## config.mk

```make
export PLATFORM = ihp-sg13g2
export DESIGN_NAME = top_link_flat
export DESIGN_NICKNAME = d
export VERILOG_FILES = /design/src/rtl/top_link_if.sv /design/src/rtl/top_link.sv /design/src/flat_wrapper.sv
export SDC_FILE = /design/constraint.sdc
export NUM_CORES = 1
export LEC_CHECK = 0
export ABC_AREA = 1
export BUFFER_PORTS_ARGS = -buffer_cell sg13g2_buf_2
export CORE_AREA = 20 20 110 113
export CTS_CLUSTER_DIAMETER = 80
export DETAILED_ROUTE_END_ITERATION = 10
export DIE_AREA = 0 0 130 133
export PLACE_DENSITY = 0.75
export RECOVER_POWER = 100
export SLEW_MARGIN = 15
export SYNTH_ARGS = -nofsm -noshare
export SYNTH_HDL_FRONTEND = slang
export SYNTH_SLANG_ARGS = --single-unit
```

## constraint.sdc

```tcl
create_clock -name main_clk_i -period 1.2 [get_ports main_clk_i]
set_clock_uncertainty 0.2 [all_clocks]
set_input_delay 0.18 -clock main_clk_i [delete_from_list [all_inputs] [get_ports main_clk_i]]
set_output_delay 0.18 -clock main_clk_i [all_outputs]
set_load 0.01 [all_outputs]
```

## src/rtl/top_link_if.sv

```systemverilog
// Parallel-side bundle of the serial link endpoint: transmit handshake plus receive results.
interface top_link_if #(
  parameter int width_p = 8
);
  logic [width_p-1:0] tx_data;
  logic               tx_valid;
  logic               tx_ready;
  logic [width_p-1:0] rx_data;
  logic               rx_valid;
  logic               rx_err;

  modport master (output tx_data, output tx_valid, input tx_ready,
                  input rx_data, input rx_valid, input rx_err);
  modport slave  (input tx_data, input tx_valid, output tx_ready,
                  output rx_data, output rx_valid, output rx_err);
endinterface

```

## src/rtl/top_link.sv

```systemverilog
// UART-style serial link endpoint: start bit, width_p data bits LSB first, stop bit,
// with div_p clocks per bit. Transmitter and receiver run independently.
module top_link #(
  parameter int width_p = 8,
  parameter int div_p   = 16
) (
  input  logic       main_clk_i,
  input  logic       main_rst_an_i,
  top_link_if.slave  bus_io,
  output logic       intf_tx_o,
  input  logic       intf_rx_i
);

  localparam int CntW = $clog2(div_p);
  localparam int BitW = $clog2(width_p + 1);
  localparam logic [CntW-1:0] CntLast = CntW'(div_p - 1);
  localparam logic [CntW-1:0] CntHalf = CntW'(div_p / 2 - 1);
  localparam logic [BitW-1:0] BitLast = BitW'(width_p - 1);

  typedef enum logic [1:0] {IDLE, START, DATA, STOP} linkState_t;

  linkState_t         txState_q;
  logic [CntW-1:0]    txCnt_q;
  logic [BitW-1:0]    txBit_q;
  logic [width_p-1:0] txShift_q;
  logic [width_p-1:0] txShiftNext;
  logic               txLine_q;
  logic               txReady_q;

  linkState_t         rxState_q;
  logic [CntW-1:0]    rxCnt_q;
  logic [BitW-1:0]    rxBit_q;
  logic [width_p-1:0] rxShift_q;
  logic [width_p-1:0] rxData_q;
  logic               rxValid_q;
  logic               rxErr_q;
  logic               sync1_q;
  logic               sync2_q;
  logic               rxPrev_q;

  assign txShiftNext     = txShift_q >> 1;
  assign intf_tx_o       = txLine_q;
  assign bus_io.tx_ready = txReady_q;
  assign bus_io.rx_data  = rxData_q;
  assign bus_io.rx_valid = rxValid_q;
  assign bus_io.rx_err   = rxErr_q;

  // The line level is registered so the handshake edge is also the start-bit edge.
  always_ff @(posedge main_clk_i or negedge main_rst_an_i) begin
    if (!main_rst_an_i) begin
      txState_q <= IDLE;
      txCnt_q   <= '0;
      txBit_q   <= '0;
      txShift_q <= '0;
      txLine_q  <= 1'b1;
      txReady_q <= 1'b1;
    end else begin
      case (txState_q)
        IDLE: begin
          if (bus_io.tx_valid && txReady_q) begin
            txShift_q <= bus_io.tx_data;
            txLine_q  <= 1'b0;
            txReady_q <= 1'b0;
            txCnt_q   <= '0;
            txBit_q   <= '0;
            txState_q <= START;
          end
        end
        START: begin
          if (txCnt_q == CntLast) begin
            txCnt_q   <= '0;
            txLine_q  <= txShift_q[0];
            txState_q <= DATA;
          end else begin
            txCnt_q <= txCnt_q + 1'b1;
          end
        end
        DATA: begin
          if (txCnt_q == CntLast) begin
            txCnt_q   <= '0;
            txShift_q <= txShiftNext;
            if (txBit_q == BitLast) begin
              txLine_q  <= 1'b1;
              txState_q <= STOP;
            end else begin
              txBit_q  <= txBit_q + 1'b1;
              txLine_q <= txShiftNext[0];
            end
          end else begin
            txCnt_q <= txCnt_q + 1'b1;
          end
        end
        STOP: begin
          if (txCnt_q == CntLast) begin
            txCnt_q   <= '0;
            txReady_q <= 1'b1;
            txState_q <= IDLE;
          end else begin
            txCnt_q <= txCnt_q + 1'b1;
          end
        end
        default: txState_q <= IDLE;
      endcase
    end
  end

  // Synchroniser plus one history flop for falling-edge detection; idle level is high.
  always_ff @(posedge main_clk_i or negedge main_rst_an_i) begin
    if (!main_rst_an_i) begin
      sync1_q  <= 1'b1;
      sync2_q  <= 1'b1;
      rxPrev_q <= 1'b1;
    end else begin
      sync1_q  <= intf_rx_i;
      sync2_q  <= sync1_q;
      rxPrev_q <= sync2_q;
    end
  end

  // Requiring a fresh falling edge means a line stuck low after an error stays silent.
  always_ff @(posedge main_clk_i or negedge main_rst_an_i) begin
    if (!main_rst_an_i) begin
      rxState_q <= IDLE;
      rxCnt_q   <= '0;
      rxBit_q   <= '0;
      rxShift_q <= '0;
      rxData_q  <= '0;
      rxValid_q <= 1'b0;
      rxErr_q   <= 1'b0;
    end else begin
      rxValid_q <= 1'b0;
      rxErr_q   <= 1'b0;
      case (rxState_q)
        IDLE: begin
          if (rxPrev_q && !sync2_q) begin
            rxCnt_q   <= '0;
            rxBit_q   <= '0;
            rxState_q <= START;
          end
        end
        START: begin
          if (rxCnt_q == CntHalf) begin
            rxCnt_q   <= '0;
            rxState_q <= sync2_q ? IDLE : DATA;
          end else begin
            rxCnt_q <= rxCnt_q + 1'b1;
          end
        end
        DATA: begin
          if (rxCnt_q == CntLast) begin
            rxCnt_q   <= '0;
            rxShift_q <= (rxShift_q >> 1) | (width_p'(sync2_q) << (width_p - 1));
            if (rxBit_q == BitLast) begin
              rxState_q <= STOP;
            end else begin
              rxBit_q <= rxBit_q + 1'b1;
            end
          end else begin
            rxCnt_q <= rxCnt_q + 1'b1;
          end
        end
        STOP: begin
          if (rxCnt_q == CntLast) begin
            rxCnt_q   <= '0;
            rxState_q <= IDLE;
            if (sync2_q) begin
              rxData_q  <= rxShift_q;
              rxValid_q <= 1'b1;
            end else begin
              rxErr_q <= 1'b1;
            end
          end else begin
            rxCnt_q <= rxCnt_q + 1'b1;
          end
        end
        default: rxState_q <= IDLE;
      endcase
    end
  end

endmodule

```

## src/flat_wrapper.sv

```systemverilog
// flat-port wrapper written by rule: the top's interface ports become plain ports
module top_link_flat 
#(
  parameter int width_p = 8,
  parameter int div_p   = 16
)
  (main_clk_i, main_rst_an_i, intf_tx_o, intf_rx_i, bus_io_tx_data, bus_io_tx_valid, bus_io_tx_ready, bus_io_rx_data, bus_io_rx_valid, bus_io_rx_err);
  top_link_if #(.width_p(width_p)) bus_io_i ();
  input  logic main_clk_i;
  input  logic main_rst_an_i;
  output logic intf_tx_o;
  input  logic intf_rx_i;
  input wire logic [$bits(bus_io_i.tx_data)-1:0] bus_io_tx_data;
  input wire logic [$bits(bus_io_i.tx_valid)-1:0] bus_io_tx_valid;
  output wire logic [$bits(bus_io_i.tx_ready)-1:0] bus_io_tx_ready;
  output wire logic [$bits(bus_io_i.rx_data)-1:0] bus_io_rx_data;
  output wire logic [$bits(bus_io_i.rx_valid)-1:0] bus_io_rx_valid;
  output wire logic [$bits(bus_io_i.rx_err)-1:0] bus_io_rx_err;
  assign bus_io_i.tx_data = bus_io_tx_data;
  assign bus_io_i.tx_valid = bus_io_tx_valid;
  assign bus_io_tx_ready = bus_io_i.tx_ready;
  assign bus_io_rx_data = bus_io_i.rx_data;
  assign bus_io_rx_valid = bus_io_i.rx_valid;
  assign bus_io_rx_err = bus_io_i.rx_err;
  top_link #(.width_p(width_p), .div_p(div_p)) u_core (.main_clk_i(main_clk_i), .main_rst_an_i(main_rst_an_i), .bus_io(bus_io_i), .intf_tx_o(intf_tx_o), .intf_rx_i(intf_rx_i));
endmodule
```

; ---- Yosys cells after proc, flatten, opt, wreduce, memory -nomap -nowiden
; Index checks and enable logic that the tools add are counted.
[totals]
elab_cells = 106
mem_count = 0
mem_bits_ro = 0
latchBits = 0
reg_bits = 51
mem_bits_rw = 0
output_inout_bits = 12
[classes]
n_bitwise = 1
n_addsub = 4
shift = 0
muxes = 42
n_reduce_logical = 20
eq_ne = 23
div = 0
mul = 0
magnitude_cmp = 0
[ops]
columns = cell, n
row1 = $mux W4, 9
row2 = $pmux W4 S2, 3
row3 = $mux W2, 11
row4 = $ne A2 B1 Y1 const B, 10
row5 = $add A4 B1 Y4 const B, 4
row6 = $mux W8, 2
row7 = $pmux W2 S4, 2
row8 = $pmux W8 S2, 1
row9 = $eq A4 B3 Y1 const B, 3
row10 = $pmux W4 S3, 1
row11 = $reduce_and A4 Y1, 3
row12 = $mux W1, 11
row13 = $reduce_and A5 Y1, 2
row14 = $reduce_and A3 Y1, 3
row15 = $eq A2 B2 Y1 const B, 4
row16 = $eq A4 B4 Y1 const B, 2
row17 = $or A7 B8 Y8, 1
row18 = $reduce_bool A2 Y1, 3
row19 = $eq A2 B1 Y1 const B, 2
row20 = $logic_not A2 Y1, 2
row21 = $ne A2 B2 Y1 const B, 2
row22 = $pmux W1 S3, 1
row23 = $reduce_bool A3 Y1, 1
row24 = $reduce_or A3 Y1, 1
row25 = other kinds (5), 6

; ---- Logic depth before layout (Yosys ltp)
; Gate-level depths: netlist of run 1.
[logic_depth]
word_depth = 4
mapped_depth = 9
depth_no_buf = 9

; ---- Least setup slack after synthesis of run 1
; Ideal clock, no wire load.
[synth_path]
path_kind = reg2reg
start = register u_core.txCnt_q[0]
end = register u_core.txBit_q[1]
synth_period_minus_slack_ns = 1.116
path_slack_ns = 0.084
t_required_ns = 0.872
t_arrival_ns = 0.788
stages_incl_launch_ff = 8
setup_ns = 0.128
n_path_buf = 1
path_cell_list = dfrbpq_1 > nand2_2 > nor2_2 > nand2_2 > o21ai_1 > buf_4 > nand2_2 > o21ai_1
[synth_between]
elab_chain_cells = 3
[synth_lines]
columns = element, line
row1 = "start, declared", top_link.sv:23  ; logic [CntW-1:0] txCnt_q;
row2 = "start signal, assigned", top_link.sv:75  ; txCnt_q <= txCnt_q + 1'b1;
row3 = "start signal, assigned", top_link.sv:90  ; txCnt_q <= txCnt_q + 1'b1;
row4 = "start signal, assigned", top_link.sv:99  ; txCnt_q <= txCnt_q + 1'b1;
row5 = $eq A4 B4 Y1, top_link.sv:79  ; if (txCnt_q == CntLast) begin
row6 = $ne A2 B1 Y1 (no source line), n/a
row7 = $reduce_and A4 Y1 (no source line), n/a
row8 = "end signal, assigned", top_link.sv:86  ; txBit_q <= txBit_q + 1'b1;
row9 = "end, declared", top_link.sv:24  ; logic [BitW-1:0] txBit_q;
; Every way passes these cells.
; A chain may end at the register's enable or synchronous reset.

; ---- Worst setup path after layout of run 1
[layout_path]
start = register u_core.rxCnt_q[0]
end = register u_core.rxData_q[1], in the netlist u_core.bus_io.rx_data[1]
[layout_between]
elab_chain_cells = 2
[layout_lines]
columns = element, line
row1 = "start, declared", top_link.sv:31  ; logic [CntW-1:0] rxCnt_q;
row2 = "start signal, assigned", top_link.sv:146  ; rxCnt_q <= rxCnt_q + 1'b1;
row3 = "start signal, assigned", top_link.sv:159  ; rxCnt_q <= rxCnt_q + 1'b1;
row4 = "start signal, assigned", top_link.sv:173  ; rxCnt_q <= rxCnt_q + 1'b1;
row5 = $eq A4 B4 Y1, top_link.sv:163  ; if (rxCnt_q == CntLast) begin
row6 = $reduce_and A3 Y1 (no source line), n/a
row7 = "end signal, assigned", top_link.sv:167  ; rxData_q <= rxShift_q;
row8 = "end, declared", top_link.sv:34  ; logic [width_p-1:0] rxData_q;
; Every way passes these cells.

==> results of run 1 <==
==> cell usage in the layout (no fill, tap or decap), types with 3 or more instances in the layout <==
master	Yosys	routed
buf_1	1	54
nand2_1	58	53
dfrbpq_1	51	44
o21ai_1	41	41
inv_1	34	37
buf_2	1	16
nor2_1	18	14
nand2_2	8	13
nand3_1	12	12
buf_4	3	11
a21oi_1	11	9
dlygate4sd3_1	0	8
dfrbpq_2	0	7
nor2_2	2	6
inv_2	3	5
nand2b_1	5	5
nor2b_1	5	4
nor3_1	3	3
==> timing repair <==
item / in CTS / in global routing
hold buffers: 8 / 0
pin swaps: 5 / 10
endpoints found under the setup margin: 11 / 36
resized for setup: 1 / 30
hold endpoints to repair: 8 / 0
setup buffers: 6 / 13
==> per-stage QoR <==
step	total power [W]	setup TNS [ns]	area (sq um)	util, %
global placement	0.002951	0	4638	59.43
CTS	0.003632	0	4971	63.71
global route	0.003829	-0.4997	5142	65.89
floorplan	0.002810	0	4260	-
finish	0.003672	0	5142	65.89
detailed placement	0.002968	-0.02935	4638	59.43
==> state kept, by name (all words and copies together) (netlist names) <==
signal / flops
u_core.bus_io.tx_ready: 1
u_core.rxState_q: 2
u_core.bus_io.rx_data: 8
u_core.sync2_q: 1
u_core.rxShift_q: 8
u_core.bus_io.rx_valid: 1
u_core.txBit_q: 4
u_core.txShift_q: 8
u_core.rxCnt_q: 4
u_core.sync1_q: 1
u_core.txCnt_q: 4
u_core.txState_q: 2
u_core.rxPrev_q: 1
u_core.rxBit_q: 4
u_core.intf_tx_o: 1
u_core.bus_io.rx_err: 1
==> worst max-delay path by stage <==
stage                                    from                       end  slack, ns  cells past startpoint
after floorplan             u_core.txCnt_q[0]         u_core.txBit_q[1]       0.08                      7
final                       u_core.rxCnt_q[0]  u_core.bus_io.rx_data[1]       0.04                      7
after global routing      u_core.txState_q[1]          u_core.intf_tx_o      -0.05                      6
after detailed placement    u_core.txCnt_q[1]         u_core.txBit_q[1]      -0.01                      7
after CTS                   u_core.txCnt_q[1]       u_core.txShift_q[0]      0.001                      7
after global placement      u_core.txCnt_q[1]         u_core.txBit_q[0]       0.03                      7
==> cell families after synthesis <==
| kind of cell | count (synthesis) | share of synthesized area (%) |
|---|---|---|
| AOI/OAI and AO/OA | 53 | 11.37 |
| xor gates and xnor gates | 1 | 0.3407 |
| buffers and inverters | 44 | 7.070 |
| DFF | 51 | 58.65 |
| muxes | 1 | 0.4259 |
| and+or+nand+nor | 116 | 22.15 |
==> critical path, delay by kind of cell, from the launching register on <==
family / cells / cell delay, ns
AND/OR/NAND/NOR: 4 / 0.34
buffers and inverters: 2 / 0.19
flip-flops: 1 / 0.20
AO/OA/AOI/OAI: 1 / 0.10
==> power by group through the flow <==
stage	Clock, W	Sequential, W	Combinational (W)
floorplan	0	0.00250	0.000307
global placement	0	0.00251	0.000445
detailed placement	0	0.00251	0.000456
CTS	0.000670	0.00248	0.000481
global route	0.000733	0.00250	0.000599
finish	0.000646	0.00249	0.000534
==> cell type report <==
type	instances	area share (%)
clock inverters	5	0.5293
flip-flops and latches	51	48.84
repair buffers	82	14.47
inverters	38	4.305
clock buffers	9	2.541
multi-input cells	171	29.32
==> metal layers <==
metal   global-route usage, %  share of wire, %
Metal2                  14.84                59
Metal5                      0                 0
Metal3                  7.997                40
Metal4                      0               1.4
==> synth_stat cells <==
| cell type | number | area share, % |
|---|---|---|
| a21o_1 | 1 | 0.30 |
| nor2b_2 | 1 | 0.30 |
| nor2b_1 | 5 | 1.1 |
| nand3b_1 | 2 | 0.60 |
| or2_1 | 1 | 0.21 |
| inv_2 | 3 | 0.51 |
| buf_8 | 1 | 0.55 |
| dfrbpq_1 | 51 | 59 |
| mux2_1 | 1 | 0.43 |
| buf_2 | 1 | 0.21 |
| buf_4 | 3 | 1.0 |
| xnor2_1 | 1 | 0.34 |
| nor2_1 | 18 | 3.1 |
| nand2_1 | 58 | 9.9 |
| buf_1 | 1 | 0.17 |
| nor3_1 | 3 | 0.64 |
| nand2_2 | 8 | 2.0 |
| inv_4 | 1 | 0.26 |
| a21oi_1 | 11 | 2.3 |
| nand2b_1 | 5 | 1.1 |
| nand3_1 | 12 | 2.6 |
| and2_1 | 1 | 0.21 |
| nor2_2 | 2 | 0.51 |
| o21ai_1 | 41 | 8.7 |
| inv_1 | 34 | 4.3 |
==> results.md, run 1 <==
* Netlist Area Pre-Place at 0.004260 sq mm
* WL Metal4 at around 97 um
* Post-route DRC at 0
* Crit path max fanout at 6
* Largest net degree at the start of global routing at 9
* DRT antenna net count at 0
* DP Wirelength at approximately 5000 um
* Inst Count DP at approximately 320
* Int Pwr at between 0.002 and 0.003 W
* Final slew viol count at 0
* Global-route wire length before repair at 10660 um
* Post-Synthesis Cells at roughly 270
* Syn. warnings at 1
* Layout Cells excl Fill at 356
* Clk buf depth at 2
* Site Rows at 23
* Pleak at ~200 nW
* Die X at 130 um
* Fill count at between 300 and 400
* Share of layout cells above drive strength 1 at roughly 18%
* Final setup margin at 0.04091 ns
* Worst Path Required at 1.10 ns
* CTS root buf: buf_4
* CP Cell Sequence: nand2_2 -> nor2b_2 -> nand2_2 -> inv_2 -> nand3_1 -> buf_2 -> o21ai_1
* Min Tclk post-route at 1.159 ns
* Sw Pwr at ~0.00073 W
* Power density cells at 714.1 mW/mm^2
* Synth Register Bits at 51
* Finish-stage setup viols at 0
* R2r endpoint: u_core.bus_io.rx_data[1]
* CP max stage cell: dfrbpq_2
* Tot GR Track Use at 5.461%
* HP Class: register to register
* Hold path start: u_core.sync1_q
* Achievable Freq at 862.7 MHz
* Wire length on Metal3 at 2721 um
* Peak supply drop at 6479 uV
* Seq pwr share at around two thirds
* CTS tree: built
* Syn-to-layout area delta at 20.70%
* Clock-pin slew of the registers on the worst-case setup and hold paths at approximately 0.050 ns
* Routed WL at approximately 6800 um
* R2R Setup Slk at between 0.04 and 0.05 ns
* # IOs at 24
* Tap Count at 0
* GPL Wtd Cong at roughly 0.50
* Clock insertion delay at the later pin of the skew report at 0.23 ns
* Critical path's most frequent cell: nand2_2
* Slowest stage delay, CP at around 0.20 ns
* Hold slack at roughly 0.0031 ns
* Register-to-Register Path Depth at 7
* Relative slew slack at a little over 90%
* Grt total ovfl at 0
* Net Count, Synth at between 200 and 300
* RSZ-0062 raised after global routing: yes
* WHS Endpoint: u_core.sync2_q
* Combinational power share at around 15%
* Netlist cell types at 25
* Worst Hold Depth at 0
* Clk pwr share at around 18%
* Tightest Pin Transition at about 0.22 ns
* TritonCTS buffer count at 9
* CP Capture Type: register
* DR pass1 iterations at 4
* Number of max-cap violations at 0
* Sw Share at between 10% and 20%
* Initial antenna violation count at 0
* Outcome: finished clean
* Via density at between 5 and 6
* Die Y at ~130 um
* H-tree depth at 3
* PortBufs at 23
* Wire length on Metal2 at between 3000 and 4000 um
* Via count at 1936
* DP Worst Slack at -0.01253 ns
* # clock sinks at just over 50
* Multi-input logic area at 0.001508 sq mm
* Fin. Hold Viols at 0
* Initial DRC Count at between 100 and 150
* Seq/Total Area, Yosys at a little under 60%
* Max-fanout violation count at 0
* Initial Util at between 50% and 60%
* Die footprint at roughly 0.017 sq mm
* Number of nets in the layout at about 370
* CP Class: register to register
* Final Cycle Share at between 90% and 100%
* RR Startpoint: u_core.rxCnt_q[0]
* Antenna cell count at 0
* Sequential cell area at about 0.0025 sq mm
* Critical Path AT at 1.06 ns
* Vias in the first global route at 1864
* Worst setup SP type: register
* Routed WL per cell at around 19 um
* Core Area at slightly below 0.008 sq mm
* Syn_area_per_cell at approximately 16 sq um
(Power assumes the default switching activity.)
==> run 2, diff against run 1 <==
--- a/config.mk
+++ b/config.mk
@@ -8,9 +8,9 @@
 export ABC_AREA = 1
 export BUFFER_PORTS_ARGS = -buffer_cell sg13g2_buf_2
-export CORE_AREA = 20 20 110 113
+export CORE_AREA = 20 20 112 115
 export CTS_CLUSTER_DIAMETER = 80
 export DETAILED_ROUTE_END_ITERATION = 10
-export DIE_AREA = 0 0 130 133
-export PLACE_DENSITY = 0.75
+export DIE_AREA = 0 0 132 135
+export PLACE_DENSITY = 0.76
 export RECOVER_POWER = 100
 export SLEW_MARGIN = 15
==> constraint.sdc (replaced) <==
create_clock -name main_clk_i -period 1 [get_ports main_clk_i]
set_clock_uncertainty 0.2 [all_clocks]
set_input_delay 0.2 -clock main_clk_i [delete_from_list [all_inputs] [get_ports main_clk_i]]
set_output_delay 0.2 -clock main_clk_i [all_outputs]
set_load 0.01 [all_outputs]
==> results.md, run 2 (same netlist as run 1, synthesis figures left out) <==
* CP max stage cell: dfrbpq_2
* HP Class: primary input to register
* Clock insertion delay at the later pin of the skew report at ~0.23 ns
* Initial antenna violation count at 0
* Critical Path AT at around 1.1 ns
* TritonCTS buffer count at 9
* Sw Share at a little over a fifth
* Final slew viol count at 0
* Metal2 Track Usage GR at 15.67%
* Tap Count at 0
* Pleak at slightly above 200 nW
* Min Tclk post-route at ~1.2 ns
* Most frequent cells in the layout: buf_1 (76), nand2_1 (42), dfrbpq_1 (42)
* Share of layout cells above drive strength 1 at 25.45%
* Finish-stage setup viols at 41
* Initial Util at 51.22%
* DR pass1 iterations at 4
* Initial DRC Count at approximately 130
* GR Util Metal4 at 0%
* Routed WL at roughly 7300 um
* Commonest non-fill, non-tap cell in the layout: buf_1
* Combinational power share at between 15 and 20%
* Number of nets in the layout at about 390
* CP Cell Sequence: nand2_2 -> nor2b_2 -> nand2_2 -> inv_2 -> nand3_1 -> buf_8 -> buf_8 -> o21ai_1
* Syn-to-layout area delta at 30.75%
* Power density cells at between 800 and 900 mW/mm^2
* Layout Cells excl Fill at 385
* GR peak layer: Metal2
* Largest net degree at the start of global routing at 9
* H-tree depth at 3
* CTS tree: built
* Fin. Hold Viols at 0
* Grt total ovfl at 0
* Vias in the first global route at between 1500 and 2000
* Crit path max fanout at 8
* Antenna cell count at 0
* DP Wirelength at just over 5000 um
* Max-fanout violation count at 0
* Peak supply drop at 8003 uV
* Global-route wire length before repair at approximately 11000 um
* Tot GR Track Use at ~5.6%
* Inst Count DP at roughly 350
* Relative slew slack at between 90% and 100%
* CTS root buf: buf_4
* # clock sinks at 51
* Core Area at around 0.0083 sq mm
* # IOs at 24
* CP Capture Type: register
* Failing checks: negative setup slack
* Seq pwr share at around two thirds
* Sw Pwr at around 0.00096 W
* DRT antenna net count at 0
* Die footprint at between 0.015 and 0.02 sq mm
* Clk buf depth at 2
* Tightest Pin Transition at 0.2222 ns
* Post-route DRC at 0
* Via count at approximately 2100
* Achievable Freq at approximately 830 MHz
* PortBufs at 23
* Routed WL per cell at 19.06 um
* Final Cycle Share at 120.9%
* Global Route Metal3 Usage at slightly below 8%
* Number of max-cap violations at 0
* CP Class: register to register
* RSZ-0062 raised after global routing: yes
* Clock-pin slew of the registers on the worst-case setup and hold paths at 0.05 ns
* Worst setup SP type: register
* Worst Path Required at about 0.9 ns
* Int Pwr at 0.003624 W
* Slowest stage delay, CP at ~0.2 ns
* Outcome: finished, violations left
* Clk pwr share at 17.4%
* Final setup margin at -0.2087 ns
* Die X at 132 um
* Die Y at between 100 and 150 um
* Pwr Total at 0.004580 W
* Final Core Density at 66.97%
* GPL Wtd Cong at roughly 0.5
* Site Rows at 24
* Via density at approximately 5.4
run 2: cell types whose count changed in the layout (fill, tap and decap cells not counted), sizes merged:
cell	previous run	this run
dlygate4sd3	8	4
buf	83	116
run 2: final timing paths:
| path | from | to | slack, ns | cells past startpoint |
|---|---|---|---|---|
| max | u_core.rxCnt_q[1] | u_core.bus_io.rx_data[5] | -0.21 | 8 |
| min in group asynchronous | main_rst_an_i | u_core.txShift_q[5] | 0.19 | 2 |
| min reg2reg | u_core.rxBit_q[3] | u_core.rxBit_q[3] | 0.09 | 1 |
| max in group asynchronous | main_rst_an_i | u_core.rxCnt_q[2] | 0.12 | 3 |
| max reg2reg | u_core.rxCnt_q[1] | u_core.bus_io.rx_data[5] | -0.21 | 8 |
| min | bus_io_tx_data[2] | u_core.txShift_q[2] | 0.02 | 5 |
run 2: final cells by class:
| class | instances | area [sq um] |
|---|---|---|
| timing repair buffer | 109 | 1065 |
| multi-input combinational | 171 | 1584 |
| clock inverter | 5 | 27.22 |
| fill | 416 | 2747 |
| clock buffer | 11 | 145.2 |
| inverter | 38 | 234.1 |
| sequential | 51 | 2515 |
run 2: timing repair:
action                                  4_1_cts  5_1_grt
pin swaps                                    11       10
endpoints found under the setup margin       41       48
resized for setup                            20       31
endpoints found under the hold margin         4        0
hold buffers                                  4        0
setup buffers                                 9        5
run 2: power by group through the flow:
| stage | clock, W | sequential (W) | combinational, W |
|---|---|---|---|
| 6_report | 0.000798 | 0.00298 | 0.000805 |
| 5_1_grt | 0.000890 | 0.00298 | 0.000893 |
| 4_1_cts | 0.000829 | 0.00298 | 0.000781 |
| 3_5_place_dp | 0 | 0.00300 | 0.000694 |
| 3_3_place_gp | 0 | 0.00299 | 0.000675 |
| 2_1_floorplan | 0 | 0.00301 | 0.000409 |
run 2: per-layer routing:
layer | up-vias | wire length [um]
Metal1 | 1119 | -
Metal2 | 882 | 4132
Metal3 | 78 | 2788
Metal4 | 3 | 409
Metal5 | - | 7
run 2: per-stage QoR:
step                      setup TNS [ns]  hold slack [ns]  instance area (sq um)  setup WS (ns)
final                             -5.063          0.01971                   5570        -0.2087
after global routing              -7.792          0.01214                   5570        -0.2779
after CTS                         -4.057        0.0009270                   5490        -0.1563
after detailed placement          -3.786        -0.009615                   5104        -0.1595
after global placement            -2.951         -0.01019                   5104        -0.1144
after floorplan                   -2.300         -0.01642                   4327        -0.1092
run 2: worst max-delay path, delay by kind of cell, from the launching register on:
| family | cells | cell delay [ns] |
|---|---|---|
| and+or+nand+nor | 4 | 0.33 |
| AOI/OAI and AO/OA | 1 | 0.09 |
| buffers and inverters | 3 | 0.25 |
| DFF | 1 | 0.20 |
==> run 3, diff against run 2 <==
ABC_AREA = unset   (was 1)
CELL_PAD_IN_SITES_DETAIL_PLACEMENT = 0   (was unset)
CELL_PAD_IN_SITES_GLOBAL_PLACEMENT = 1   (was unset)
PLACE_DENSITY = unset   (was 0.76)
PLACE_DENSITY_LB_ADDON = 0.1   (was unset)
clock period = 1.4 ns   (was 1 ns; I/O delays follow)
==> results.md, run 3 <==
* Final Cycle Share at a little over nine tenths
* Peak supply drop at between 3000 and 4000 uV
* Tap Count at 0
* Final Core Density at between 50% and 60%
* Netlist cell types at 28
* Routed WL per cell at 23.98 um
* HP Class: register to register
* Die X at about 130 um
* Biggest area consumer among synthesized cells: dfrbpq_1
* Initial Util at 51.42%
* DRT antenna net count at 0
* Global-route wire length before repair at 10090 um
* Die footprint at ~0.018 sq mm
* Number of max-cap violations at 0
* CP Capture Type: register
* Routed WL at approximately 6300 um
* GPL Wtd Cong at 0.4921
* Post-route DRC at 0
* Largest net degree at the start of global routing at 9
* # IOs at 24
* Commonest non-fill, non-tap cell in the layout: dfrbpq_1
* Metal2 Track Usage GR at 12.60%
* Share of layout cells above drive strength 1 at under 10%
* Clk buf depth at 2
* Wire length on Metal2 at 3387 um
* Synth Register Bits at 51
* GR Util Metal4 at 0%
* Final setup TNS at 0 ns
* Syn_area_per_cell at roughly 20 sq um
* DP Wirelength at 4938 um
* Worst setup SP type: register
* Vias in the first global route at approximately 1700
* Achievable Freq at ~760 MHz
* Clock insertion delay at the later pin of the skew report at roughly 0.22 ns
* Fill count at roughly 450
* H-tree depth at 3
* Grt total ovfl at 0
* TritonCTS buffer count at 9
* Antenna cell count at 0
* GR peak layer: Metal2
* RSZ-0062 raised after global routing: no
* Core Area at around 0.0083 sq mm
* # clock sinks at just over 50
* Net Count, Synth at 227
* Min Tclk post-route at roughly 1.3 ns
* Outcome: finished clean
* Max-fanout violation count at 0
* Syn-to-layout area delta at 9.758%
* Top cells by count, synth: dfrbpq_1 (51), mux2_1 (30), o21ai_1 (21)
* R2R Setup Slk at slightly below 0.09 ns
* DR pass1 iterations at 4
* Netlist Area Pre-Place at roughly 0.0043 sq mm
* Pwr Total at just over 0.003 W
* Crit path max fanout at 8
* Tightest Pin Transition at roughly 0.28 ns
* Via density at approximately 6.3
* Fin. Hold Viols at 0
* Layout Cells excl Fill at between 200 and 300
* Worst Path Required at 1.31 ns
* PortBufs at 23
* Area share of the largest cell type after synthesis at roughly 58%
* CTS root buf: buf_4
* Most frequent cells in the layout: dfrbpq_1 (51), mux2_1 (30), buf_1 (30)
* WL Metal4 at around 96 um
* Inst Count DP at about 250
* Post-synth top flop: dfrbpq_1
* Power density cells at roughly 640 mW/mm^2
* Site Rows at 24
* Syn. warnings at 1
* Seq/Total Area, Yosys at 58.42%
* Critical Path AT at around 1.2 ns
* Most numerous cell in the Yosys netlist: dfrbpq_1
* Via count at 1658
* Initial DRC Count at slightly below 80
* Relative slew slack at 88.84%
* Hold slack at between 0.02 and 0.025 ns
* CTS tree: built
* Pleak at 250.5 nW
* Tot GR Track Use at 5.049%
* Final slew viol count at 0
* Number of nets in the layout at 272
* Wire length on Metal3 at 2824 um
* Initial antenna violation count at 0
* Clock-pin slew of the registers on the worst-case setup and hold paths at about 0.05 ns
* Global Route Metal3 Usage at under 10%
* Setup repair bufs after CTS at 0
* CP Class: register to register
* Post-Synthesis Cells at approximately 220
* Top cells by area, synth: dfrbpq_1 (58%), mux2_1 (13%), o21ai_1 (4.5%), a21oi_1 (2.1%), nor2_1 (2.0%)
* Die Y at ~140 um
* Finish-stage setup viols at 0
## run 3: worst paths after layout
| path | from | cells past startpoint | end |
|---|---|---|---|
| max | u_core.rxCnt_q[0] | 5 | u_core.bus_io.rx_data[6] |
| min | u_core.sync2_q | 0 | u_core.rxPrev_q |
| max reg2reg | u_core.rxCnt_q[0] | 5 | u_core.bus_io.rx_data[6] |
| min reg2reg | u_core.sync2_q | 0 | u_core.rxPrev_q |
| max in group asynchronous | main_rst_an_i | 3 | u_core.txState_q[1] |
| min in group asynchronous | main_rst_an_i | 1 | u_core.rxShift_q[7] |
## run 3: through the flow
| stage | setup slack [ns] | instance area, sq um |
|---|---|---|
| detailed placement | 0.06180 | 4538 |
| global placement | 0.08464 | 4538 |
| CTS | 0.04640 | 4728 |
| finish | 0.08779 | 4694 |
| global route | 0.001235 | 4694 |
| floorplan | 0.1582 | 4277 |
## run 3: cells by family after synthesis
| family | share of synthesized area, % |
|---|---|
| AOI/OAI and AO/OA | 9.883 |
| xor gates and xnor gates | 2.037 |
| buffers and inverters | 4.243 |
| DFF | 58.42 |
| muxes | 12.73 |
| and+or+nand+nor | 12.69 |
## run 3: power by group
part / switching (W) / internal, W / total [W]
registers: 0.0000705 / 0.00209 / 0.00216
clock network: 0.000303 / 0.000248 / 0.000551
logic: 0.000167 / 0.000142 / 0.000309
total: 0.000540 / 0.00248 / 0.00302
## run 3: timing repair
action / CTS / global route
hold buffers: 2 / 0
endpoints found under the setup margin: 0 / 7
hold endpoints to repair: 2 / 0
resized for setup: 0 / 1
## run 3: routing by layer
| layer | share of wire (%) | vias to the layer above |
|---|---|---|
| Metal5 | 0 | - |
| Metal4 | 1.5 | 0 |
| Metal3 | 45 | 26 |
| Metal2 | 54 | 758 |
| Metal1 | - | 874 |
## run 3: cell type report
class,instances,area [sq um],area share (%)
Sequential cell,51,2498,53.23
Multi-Input combinational cell,140,1597,34.02
Timing Repair Buffer,44,364.7,7.770
Clock buffer,9,130.6,2.783
Inverter,14,76.20,1.624
Clock inverter,5,27.22,0.5798
## run 3: worst max-delay path, cell delays in order (launching register included)
cell	delay [ns]
dfrbpq_1	0.24
and4_1	0.22
and2_1	0.12
nand3_1	0.14
buf_4	0.14
mux2_1	0.14
